`src/rtl/dr_pkg.sv`:
```
// dr_pkg: shared frame constants, sequencer states and the dr select pattern
package dr_pkg;
    localparam int FRAME_LEN = 16;
    localparam int SLOT_W = 4;
    typedef enum logic [1:0] {IDLE, RUN, FLUSH} state_t;
    function automatic logic [1:0] dr_sel(input logic [SLOT_W-1:0] i);
        return {~(i[3] ^ i[0]), ~(i[2] ^ i[1])};
    endfunction
endpackage

```
`src/rtl/dr_seq_if.sv`:
```
// dr_seq_if: valid/ready sample stream feeding the dr sequencer
interface dr_seq_if #(parameter int N = 8);
    logic in_valid;
    logic in_ready;
    logic [N-1:0] in_data;
    modport master(output in_valid, in_data, input in_ready);
    modport slave(input in_valid, in_data, output in_ready);
endinterface

```
`src/rtl/dr_sel_gen.sv`:
```
// dr_sel_gen: slot counter and registered dr select lines, free-running while enabled
module dr_sel_gen import dr_pkg::*; (
    input  logic              clk,
    input  logic              clear,
    input  logic              en,
    output logic [SLOT_W-1:0] i,
    output logic              s0,
    output logic              s1
);
    always_ff @(posedge clk)
        if (clear || !en) begin
            i <= '0;
            {s0, s1} <= 2'b00;
        end else begin
            i <= i + 1'b1;
            {s0, s1} <= dr_sel(i);
        end
endmodule

```
`src/rtl/dr_seq.sv`:
```
// dr_seq: frames a sample stream into 16-slot blocks for dr, then flushes dr's pipeline
module dr_seq import dr_pkg::*; #(
    parameter int N = 8,
    parameter int DR_LAT = 3
) (
    input  logic         clk,
    input  logic         clear,
    input  logic         start,
    dr_seq_if.slave      src,
    output logic [N-1:0] d,
    output logic         s0,
    output logic         s1,
    output logic         busy,
    output logic         frame_done,
    output logic         underrun
);
    localparam int FW = $clog2(DR_LAT + 1);
    localparam logic [FW-1:0] FLAST = FW'(DR_LAT - 1);
    state_t state;
    logic [FW-1:0] f;
    logic [SLOT_W-1:0] i;
    assign src.in_ready = state == RUN;
    assign busy = state != IDLE;
    dr_sel_gen u_sel (.clk(clk), .clear(clear), .en(busy), .i(i), .s0(s0), .s1(s1));
    // frame_done is raised one cycle early so it is high during the last flush cycle
    always_ff @(posedge clk)
        if (clear) begin
            state <= IDLE;
            f <= '0;
            d <= '0;
            frame_done <= 1'b0;
            underrun <= 1'b0;
        end else begin
            d <= '0;
            frame_done <= 1'b0;
            case (state)
                IDLE: begin
                    f <= '0;
                    if (start) begin
                        state <= RUN;
                        underrun <= 1'b0;
                    end
                end
                RUN: begin
                    d <= src.in_valid ? src.in_data : '0;
                    if (!src.in_valid) underrun <= 1'b1;
                    if (i == SLOT_W'(FRAME_LEN - 1)) begin
                        state <= FLUSH;
                        f <= '0;
                        frame_done <= FLAST == '0;
                    end
                end
                FLUSH:
                    if (f == FLAST) begin
                        state <= IDLE;
                        f <= '0;
                    end else begin
                        f <= f + 1'b1;
                        frame_done <= f + 1'b1 == FLAST;
                    end
                default: state <= IDLE;
            endcase
        end
endmodule

```
`src/flat_wrapper.sv`:
```
// flat-port wrapper written by rule: the top's interface ports become plain ports
module dr_seq_flat import dr_pkg::*;
#(
    parameter int N = 8,
    parameter int DR_LAT = 3
)
  (clk, clear, start, d, s0, s1, busy, frame_done, underrun, src_in_valid, src_in_data, src_in_ready);
  dr_seq_if #(.N(N)) src_i ();
  input  logic clk;
  input  logic clear;
  input  logic start;
  output logic [N-1:0] d;
  output logic s0;
  output logic s1;
  output logic busy;
  output logic frame_done;
  output logic underrun;
  input wire logic [$bits(src_i.in_valid)-1:0] src_in_valid;
  input wire logic [$bits(src_i.in_data)-1:0] src_in_data;
  output wire logic [$bits(src_i.in_ready)-1:0] src_in_ready;
  assign src_i.in_valid = src_in_valid;
  assign src_i.in_data = src_in_data;
  assign src_in_ready = src_i.in_ready;
  dr_seq #(.N(N), .DR_LAT(DR_LAT)) u_core (.clk(clk), .clear(clear), .start(start), .src(src_i), .d(d), .s0(s0), .s1(s1), .busy(busy), .frame_done(frame_done), .underrun(underrun));
endmodule
```
`config.mk`:
```
export PLATFORM = asap7
export DESIGN_NAME = dr_seq_flat
export DESIGN_NICKNAME = d
export VERILOG_FILES = /design/src/rtl/dr_pkg.sv /design/src/rtl/dr_seq_if.sv /design/src/rtl/dr_sel_gen.sv /design/src/rtl/dr_seq.sv /design/src/flat_wrapper.sv
export SDC_FILE = /design/constraint.sdc
export NUM_CORES = 1
export LEC_CHECK = 0
export BUFFER_PORTS_ARGS = -buffer_cell BUFx2_ASAP7_75t_R
export CAP_MARGIN = 20
export CORE_ASPECT_RATIO = 0.7
export CORE_MARGIN = 1
export CORE_UTILIZATION = 30
export CORNER = WC
export CTS_CLUSTER_SIZE = 14
export DETAILED_ROUTE_END_ITERATION = 16
export PLACE_DENSITY = 0.62
export SLEW_MARGIN = 20
export SYNTH_ARGS = -nofsm -noshare
export SYNTH_HDL_FRONTEND = slang
export SYNTH_SLANG_ARGS = --single-unit
```
`constraint.sdc`:
```
# times in ps, capacitances in fF
create_clock -name clk -period 780 [get_ports clk]
set_clock_uncertainty 5 [all_clocks]
set_input_delay 0 -clock clk [delete_from_list [all_inputs] [get_ports clk]]
set_output_delay 0 -clock clk [all_outputs]
set_load 3 [all_outputs]
```
==> results of run 1 <==
[per-layer routing]
metal | vias to the layer above | wire length, microns | track usage (%)
M5 | 0 | 8 | 1.35
M7 | - | 0 | 0
M3 | 42 | 79 | 7.37
M2 | 413 | 86 | 9.18
M1 | 359 | - | -
M6 | 0 | 0 | 0
M4 | 12 | 20 | 2.28
[power by group through the flow]
stage	registers (mW)	logic [mW]	clock network, mW
floorplan	0.0257	0.00303	0
global placement	0.0260	0.00445	0
detailed placement	0.0260	0.00445	0
CTS	0.0249	0.00600	0.0113
global route	0.0250	0.00629	0.0119
finish	0.0249	0.00597	0.0110
[registers in the layout, indices dropped and copies added (netlist names)]
signal and flops:
u_core.state 2, u_core.u_sel.s0 1, u_core.u_sel.s1 1, u_core.u_sel.i 4, u_core.underrun 1, u_core.f 2, u_core.frame_done 1, u_core.d 8
[metrics by stage]
stage / power [mW] / cells / setup WS (ps) / instance area (sq um)
after floorplan: 0.0288 / 79 / 470 / 11.0
after global placement: 0.0304 / 139 / 453 / 13.8
after detailed placement: 0.0304 / 139 / 450 / 13.8
after CTS: 0.0422 / 171 / 424 / 16.1
after global routing: 0.0432 / 171 / 415 / 16.1
final: 0.0419 / 171 / 424 / 16.1
[worst paths after layout]
check / start / endpoint / cells past startpoint
worst max-delay path: u_core.state[0] / u_core.d[3] / 5
worst min-delay path: clear / u_core.u_sel.s1 / 4
worst max register to register: u_core.state[0] / u_core.d[3] / 5
worst min register to register: u_core.f[1] / u_core.frame_done / 1
[logic make-up after synthesis]
| group | count (synthesis) | share of synthesized area, % |
|---|---|---|
| AND/OR/NAND/NOR | 27 | 23.8 |
| flip-flops | 20 | 53.1 |
| buffers and inverters | 17 | 7.30 |
| AO/OA/AOI/OAI | 12 | 11.4 |
| XOR/XNOR | 3 | 4.38 |
[tightest hold or removal path, delay by kind of cell]
family	cells	cell delay, ps
buffers and inverters	3	74
AND/OR/NAND/NOR	1	33
[cell type report]
cell class | count | area [sq um] | area share, %
well taps | 36 | 1.05 | 6.52
repair buffers | 53 | 3.86 | 24.0
clock inverters | 1 | 0.0729 | 0.453
multi-input cells | 42 | 4.34 | 27.0
inverters | 16 | 0.714 | 4.44
clock buffers | 3 | 0.219 | 1.36
flip-flops and latches | 20 | 5.83 | 36.2
[cell usage in the layout, fill, tap and decap left out, drive strengths merged]
master,instances
OAI21,1
NOR3,1
OR3,1
OA21,5
INV,17
AO21,3
NOR2,3
BUF,56
AND3,7
XOR2,1
DFFHQN,20
NAND2,2
AND2,10
OA211,3
AND4,2
OR2,1
XNOR2,2
[repair_timing]
action,in CTS,in global routing
setup buffers,0,0
hold buffers,28,0
endpoints found under the hold margin,17,0
==> impl_metrics.env, run 1 <==
export IMPL_vias_per_cell=4.83
export IMPL_clk_latency_ps=70
export IMPL_via_count=826
export IMPL_synth_top_area_share_pct=53.1
export IMPL_period_needed_ps=356
export IMPL_ys_seq_elements=20
export IMPL_cts_root_buf="BUFx2"
export IMPL_async_flop_share_pct=0
export IMPL_syn_nets=91
export IMPL_tightest_slew_ps=109
export IMPL_io_buffers=25
export IMPL_rrSetupSlack_ps=424
export IMPL_first_pass_iters=2
export IMPL_ys_dominant_reg_cell="DFFHQNx1"
export IMPL_grt_pass1_vias=827
export IMPL_power_density_nw_per_um2=2600
export IMPL_cpPeakStageDelay_ps=128
export IMPL_fmax_mhz=2810
export IMPL_peakVddDrop_v=0.000767
export IMPL_p_sw_uw=10.3
export IMPL_crit_required_ps=828
export IMPL_drc=0
export IMPL_cts_resized=0
export IMPL_grt_pass1_wl_microns=342
export IMPL_ys_warn_count=1
export IMPL_htree_levels=1
export IMPL_area_growth_pct=46.6
export IMPL_numCtsBuffers=3
export IMPL_post_drt_wl_per_cell_microns=1.14
export IMPL_slew_headroom_pct=65.8
export IMPL_layout_nets=148
export IMPL_run_status="finished clean"
export IMPL_start_util_pct=31.5
export IMPL_p_int_uw=31.4
export IMPL_first_iter_violations=39
export IMPL_gp_congestion=0.457
export IMPL_overflow=0
export IMPL_hold_viol=0
export IMPL_hold_class="input port to register"
export IMPL_p_leak_nw=215
export IMPL_dp_hpwl_microns=141
export IMPL_ys_top_cells_by_count="DFFHQNx1 (20), INVx1 (15), AND2x2 (9)"
export IMPL_setup_viol=0
export IMPL_synth_area_leaders="DFFHQNx1 (53%), AND2x2 (7.2%), INVx1 (6.0%), AND3x1 (5.6%), OA21x2 (4.6%)"
export IMPL_die_w_microns=9.23
export IMPL_antennaDiodeCount=0
export IMPL_worst_path_buf_inv=2
export IMPL_synthDistinctLibCells=20
export IMPL_syn_inst=79
export IMPL_clock_power_share_pct=26.2
export IMPL_core_sq_um=34.9
export IMPL_synth_most_common_cell="DFFHQNx1"
export IMPL_cp_end_kind="register"
export IMPL_routed_wl_microns=195
export IMPL_clk_pin_slew_ps=56
export IMPL_start_kind="register"
export IMPL_holdWs_ps=1.70
export IMPL_die_h_microns=7.06
export IMPL_tns_ps=0
export IMPL_rsz0062_at_grt="no"
export IMPL_slowest_stage="DFFHQNx1"
export IMPL_dieArea_sq_um=65.2
export IMPL_crit_chain="INVx2, AND2x4, AND3x1, AND2x2, BUFx2"
export IMPL_ant_nets=0
export IMPL_syn_cell_area_sq_um=11.0
export IMPL_drive_gt1_share_pct=60.0
export IMPL_final_util_pct=46.1
export IMPL_seq_area_frac_synth_pct=53.1
export IMPL_cts_tree="done"
export IMPL_crit_family="simple AND/OR/NAND/NOR gates"
export IMPL_grt_start_max_net_pins=13
export IMPL_min_period_over_period_pct=45.6
export IMPL_num_rows=18
export IMPL_critPathKind="register to register"
export IMPL_cap_violations=0
export IMPL_cp_arrival_ps=404
export IMPL_clk_path_buf_depth=2
export IMPL_avgSynthCellArea_sq_um=0.139
export IMPL_critPathMaxFanout=8
export IMPL_num_fill_cells=180
export IMPL_switching_share_pct=24.5
export IMPL_cts_sinks=20
export IMPL_p_comb_share_pct=14.2
export IMPL_power_frac_seq_pct=59.5
export IMPL_slew_violations=0
export IMPL_yosysTopAreaCell="DFFHQNx1"
export IMPL_ios=26
export IMPL_track_usage_pct=4.10
(Power assumes the default switching activity.)
==> inputs of run 2 (changes only) <==
==> constraint.sdc (replaced) <==
# times in ps, capacitances in fF
create_clock -name clk -period 330 [get_ports clk]
set_clock_uncertainty 5 [all_clocks]
set_input_delay 0 -clock clk [delete_from_list [all_inputs] [get_ports clk]]
set_output_delay 0 -clock clk [all_outputs]
set_load 3 [all_outputs]
==> run 2 against run 1 <==
  * Die area stayed put
  * Clock power is 130% higher
  * Sequential share of layout area is 0.99 points lower
  * Largest cell class unchanged
  * Largest power group unchanged
==> impl_metrics.env, run 2 (synthesis gave the netlist of run 1 again) <==
export IMPL_via_count=825
export IMPL_min_period_over_period_pct=96.4
export IMPL_clk_latency_ps=68
export IMPL_track_usage_pct=4.01
export IMPL_fin_cells=177
export IMPL_post_drt_wl_per_cell_microns=1.05
export IMPL_vias_per_cell=4.66
export IMPL_htree_levels=1
export IMPL_routed_wl_microns=186
export IMPL_gp_congestion=0.465
export IMPL_period_needed_ps=318
export IMPL_grt_pass1_vias=836
export IMPL_cts_sinks=20
export IMPL_setup_viol=0
export IMPL_slew_headroom_pct=71.2
export IMPL_final_util_pct=47.4
export IMPL_drive_gt1_share_pct=61.7
export IMPL_r2r_start="u_core.state[1]"
export IMPL_hold_class="input port to register"
export IMPL_grt_pass1_wl_microns=336
export IMPL_numCtsBuffers=3
export IMPL_critPathKind="register to register"
export IMPL_overflow=0
export IMPL_grt_start_max_net_pins=13
export IMPL_rrSetupSlack_ps=12
export IMPL_crit_chain="INVx1, OA21x2, OA21x2, NOR2x1, BUFx2"
export IMPL_first_pass_iters=2
export IMPL_slowest_stage="DFFHQNx1"
export IMPL_r2r_cells=5
export IMPL_run_status="finished clean"
export IMPL_final_area_sq_um=16.5
export IMPL_critPathMaxFanout=7
export IMPL_cpPeakStageDelay_ps=113
export IMPL_power_density_nw_per_um2=6010
export IMPL_layout_nets=154
export IMPL_area_growth_pct=50.7
export IMPL_layout_commonest_cell="BUFx2"
export IMPL_first_iter_violations=13
export IMPL_die_h_microns=7.06
export IMPL_fmax_mhz=3140
export IMPL_top_regs="u_core.d x8, u_core.u_sel.i x4"
export IMPL_layout_common_cells="BUFx2 (61), DFFHQNx1 (20), INVx1 (15)"
export IMPL_die_w_microns=9.23
export IMPL_cpMostUsedCell="OA21x2"
export IMPL_holdWs_ps=3.18
export IMPL_antennaDiodeCount=0
export IMPL_min_delay_start="clear"
export IMPL_max_flop_register="u_core.d"
export IMPL_tns_ps=0
export IMPL_core_sq_um=34.9
export IMPL_io_buffers=25
export IMPL_reg2reg_to="u_core.underrun"
export IMPL_dieArea_sq_um=65.2
export IMPL_placed_cells=144
export IMPL_num_rows=18
export IMPL_holdPathStages=4
export IMPL_largest_register_ffs=8
export IMPL_clk_pin_slew_ps=54
export IMPL_cts_root_buf="BUFx2"
export IMPL_clk_path_buf_depth=2
export IMPL_ios=26
export IMPL_peakVddDrop_v=0.00172
export IMPL_worst_path_buf_inv=2
export IMPL_placed_area_sq_um=14.1
export IMPL_ant_nets=0
export IMPL_holdPathEnd="u_core.u_sel.s0"
export IMPL_drc=0
export IMPL_cts_tree="done"
export IMPL_p_leak_nw=214
export IMPL_start_kind="register"
export IMPL_tightest_slew_ps=92.2
export IMPL_slew_violations=0
export IMPL_cp_end_kind="register"
export IMPL_cp_arrival_ps=362
export IMPL_crit_family="flip-flops"
export IMPL_num_fill_cells=182
export IMPL_cap_violations=0
export IMPL_dp_hpwl_microns=140
export IMPL_rsz0062_at_grt="no"
export IMPL_crit_required_ps=374
export IMPL_worstSetupPathDepth=5
export IMPL_start_util_pct=31.5
export IMPL_hold_viol=0
[run 2: power by group]
group / internal (mW) / switching (mW) / total (mW)
sequential: 0.0576 / 0.000532 / 0.0582
clock: 0.00839 / 0.0168 / 0.0252
combinational: 0.00941 / 0.00648 / 0.0161
[run 2: worst max path at each step]
stage | startpoint | to | slack [ps]
2_1_floorplan | u_core.u_sel.i[0] | u_core.f[0] | 20
3_3_place_gp | u_core.u_sel.i[0] | u_core.f[0] | 47
3_5_place_dp | u_core.u_sel.i[0] | u_core.f[0] | 43
4_1_cts | u_core.state[0] | busy | 4
5_1_grt | u_core.state[1] | u_core.underrun | 2
6_report | u_core.state[1] | u_core.underrun | 12
[run 2: repair_timing]
item,in CTS,in global routing
endpoints found under the hold margin,17,0
hold buffers,29,0
endpoints found under the setup margin,1,1
resized for setup,0,1
setup buffers,1,0
pin swaps,0,0
[run 2: metrics by stage]
stage | setup slack [ps] | power, mW
global route | 2.26 | 0.103
global placement | 47.4 | 0.0723
finish | 11.9 | 0.0995
CTS | 4.30 | 0.101
floorplan | 20.0 | 0.0678
detailed placement | 43.1 | 0.0722
[run 2: layout make-up]
type	instances	area, sq um	share of cell area, %
Timing Repair Buffer	59	4.32	26.1
Sequential cell	20	5.83	35.2
Clock inverter	1	0.0729	0.441
Clock buffer	3	0.219	1.32
Tap cell	36	1.05	6.34
Inverter	16	0.714	4.32
Multi-Input combinational cell	42	4.34	26.3
[run 2: per-layer routing]
layer | global-route usage [%] | vias to the layer above | wire, microns
M1 | - | 371 | -
M2 | 8.68 | 408 | 84
M3 | 7.27 | 36 | 77
M4 | 2.53 | 10 | 17
M5 | 1.28 | 0 | 6
M6 | 0 | 0 | 0
M7 | 0 | - | 0
[run 2: worst min-delay path, stage by stage]
cell and delay (ps):
BUFx2 19, BUFx2 25, INVx1 30, AND3x1 32
==> inputs of run 3 (changes only) <==
--- a/config.mk
+++ b/config.mk
@@ -7,7 +7,6 @@
 export LEC_CHECK = 0
 export BUFFER_PORTS_ARGS = -buffer_cell BUFx2_ASAP7_75t_R
 export CAP_MARGIN = 20
-export CORE_ASPECT_RATIO = 0.7
 export CORE_MARGIN = 1
 export CORE_UTILIZATION = 30
 export CORNER = WC
==> run 3 against run 2 <==
  * Total power is 3.1% higher
  * Non-clock buffer count grew 1
  * Wire length down 0.54%
  * Maximum frequency up 2.3%
  * Global-route usage shrank 0.36 points
  * Combinational power about the same
  * Utilization rose by 0.26 points
  * Clock power grew 12%
  * Clock-buffer cell count up 1
  * Largest power group unchanged
==> impl_metrics.env, run 3 (synthesis gave the netlist of run 1 again) <==
export IMPL_power_density_nw_per_um2=6050
export IMPL_cts_tree="done"
export IMPL_layout_common_cells="BUFx2 (62), DFFHQNx1 (20), INVx1 (14)"
export IMPL_wl_m2_microns=70
export IMPL_power_uw=103
export IMPL_tightest_slew_ps=95.5
export IMPL_die_w_microns=8.05
export IMPL_num_rows=22
export IMPL_dieArea_sq_um=64.8
export IMPL_ios=26
export IMPL_setup_ws_ps=18.9
export IMPL_crit_required_ps=325
export IMPL_p_leak_nw=218
export IMPL_final_area_sq_um=17.0
export IMPL_layout_commonest_cell="BUFx2"
export IMPL_setup_viol=0
export IMPL_cap_violations=0
export IMPL_routed_wl_microns=185
export IMPL_vias_per_cell=4.34
export IMPL_final_util_pct=47.7
export IMPL_regArea_sq_um=5.83
export IMPL_via_count=807
export IMPL_cp_arrival_ps=306
export IMPL_drive_gt1_share_pct=63.4
export IMPL_grt_start_max_net_pins=12
export IMPL_grt_pass1_vias=822
export IMPL_io_buffers=25
export IMPL_grt_pass1_wl_microns=311
export IMPL_start_kind="register"
export IMPL_cts_sinks=20
export IMPL_largest_register_ffs=8
export IMPL_route_m4_wl_microns=16
export IMPL_top_regs="u_core.d x8, u_core.u_sel.i x4"
export IMPL_run_status="finished clean"
export IMPL_peakVddDrop_v=0.00170
export IMPL_clk_latency_ps=67
export IMPL_fmax_mhz=3210
export IMPL_first_iter_violations=11
export IMPL_area_growth_pct=54.6
export IMPL_clk_path_buf_depth=2
export IMPL_cp_end_kind="output port"
export IMPL_post_drt_wl_per_cell_microns=0.995
export IMPL_cts_root_buf="BUFx2"
export IMPL_placed_cells=152
export IMPL_overflow=0
export IMPL_placed_area_sq_um=14.4
export IMPL_hold_class="input port to register"
export IMPL_gp_congestion=0.469
export IMPL_holdWs_ps=2.98
export IMPL_ant_nets=0
export IMPL_rrSetupSlack_ps=20
export IMPL_tns_ps=0
export IMPL_antennaDiodeCount=0
export IMPL_fin_cells=186
export IMPL_multiInputGateArea_sq_um=4.40
export IMPL_start_util_pct=30.8
export IMPL_slew_violations=0
export IMPL_clk_pin_slew_ps=51
export IMPL_min_period_over_period_pct=94.3
export IMPL_period_needed_ps=311
export IMPL_dp_hpwl_microns=141
export IMPL_htree_levels=1
export IMPL_first_pass_iters=2
export IMPL_core_sq_um=35.6
export IMPL_max_flop_register="u_core.d"
export IMPL_die_h_microns=8.05
export IMPL_critPathMaxFanout=5
export IMPL_m3_length_microns=89
export IMPL_numCtsBuffers=3
export IMPL_num_fill_cells=199
export IMPL_critPathKind="register to output port"
export IMPL_slew_headroom_pct=70.1
export IMPL_drc=0
export IMPL_dp_slack_ps=41.8
export IMPL_track_usage_pct=3.65
export IMPL_hold_viol=0
export IMPL_rsz0062_at_grt="no"
export IMPL_layout_nets=155
## run 3: changes by cell type in the layout (fill, tap and decap cells not counted)
cell	change
BUFx2	+1
BUFx4f	+1
INVx1	-1
INVx2	+1
INVx3	-1
NAND2x1	-1
NAND2x2	+1
## run 3: final timing paths
check	to	cells after the start	from
setup / recovery	busy	3	u_core.state[1]
hold / removal	u_core.u_sel.s1	4	clear
setup reg to reg	u_core.d[2]	5	u_core.state[0]
hold reg to reg	u_core.frame_done	1	u_core.f[1]
## run 3: worst max-delay path: stages (launching register included)
cell	delay, ps
DFFHQNx1	121
NAND2x2	42
BUFx2	39
BUFx2	36
## run 3: final cells by class
| cell class | instances | share of cell area, % |
|---|---|---|
| flip-flops and latches | 20 | 34.4 |
| clock buffers | 4 | 1.98 |
| inverters | 16 | 4.30 |
| well taps | 44 | 7.56 |
| multi-input cells | 42 | 25.9 |
| repair buffers | 60 | 25.9 |
## run 3: where the power goes
part           switching [mW]  internal (mW)  total (mW)
Sequential           0.000546         0.0576      0.0582
Clock                  0.0164         0.0116      0.0281
Combinational         0.00655        0.00962      0.0163
## run 3: metal layers
layer	vias up	share of wire (%)	track usage (%)
M1	373	-	-
M2	382	38	7.44
M3	37	48	7.09
M5	0	4.9	1.92
M4	15	8.6	1.51
M6	0	0	0
M7	-	0	0
## run 3: what timing repair did
item,in CTS,in global routing
setup buffers,1,0
endpoints found under the hold margin,17,4
endpoints found under the setup margin,1,1
resized for setup,0,3
hold buffers,25,4
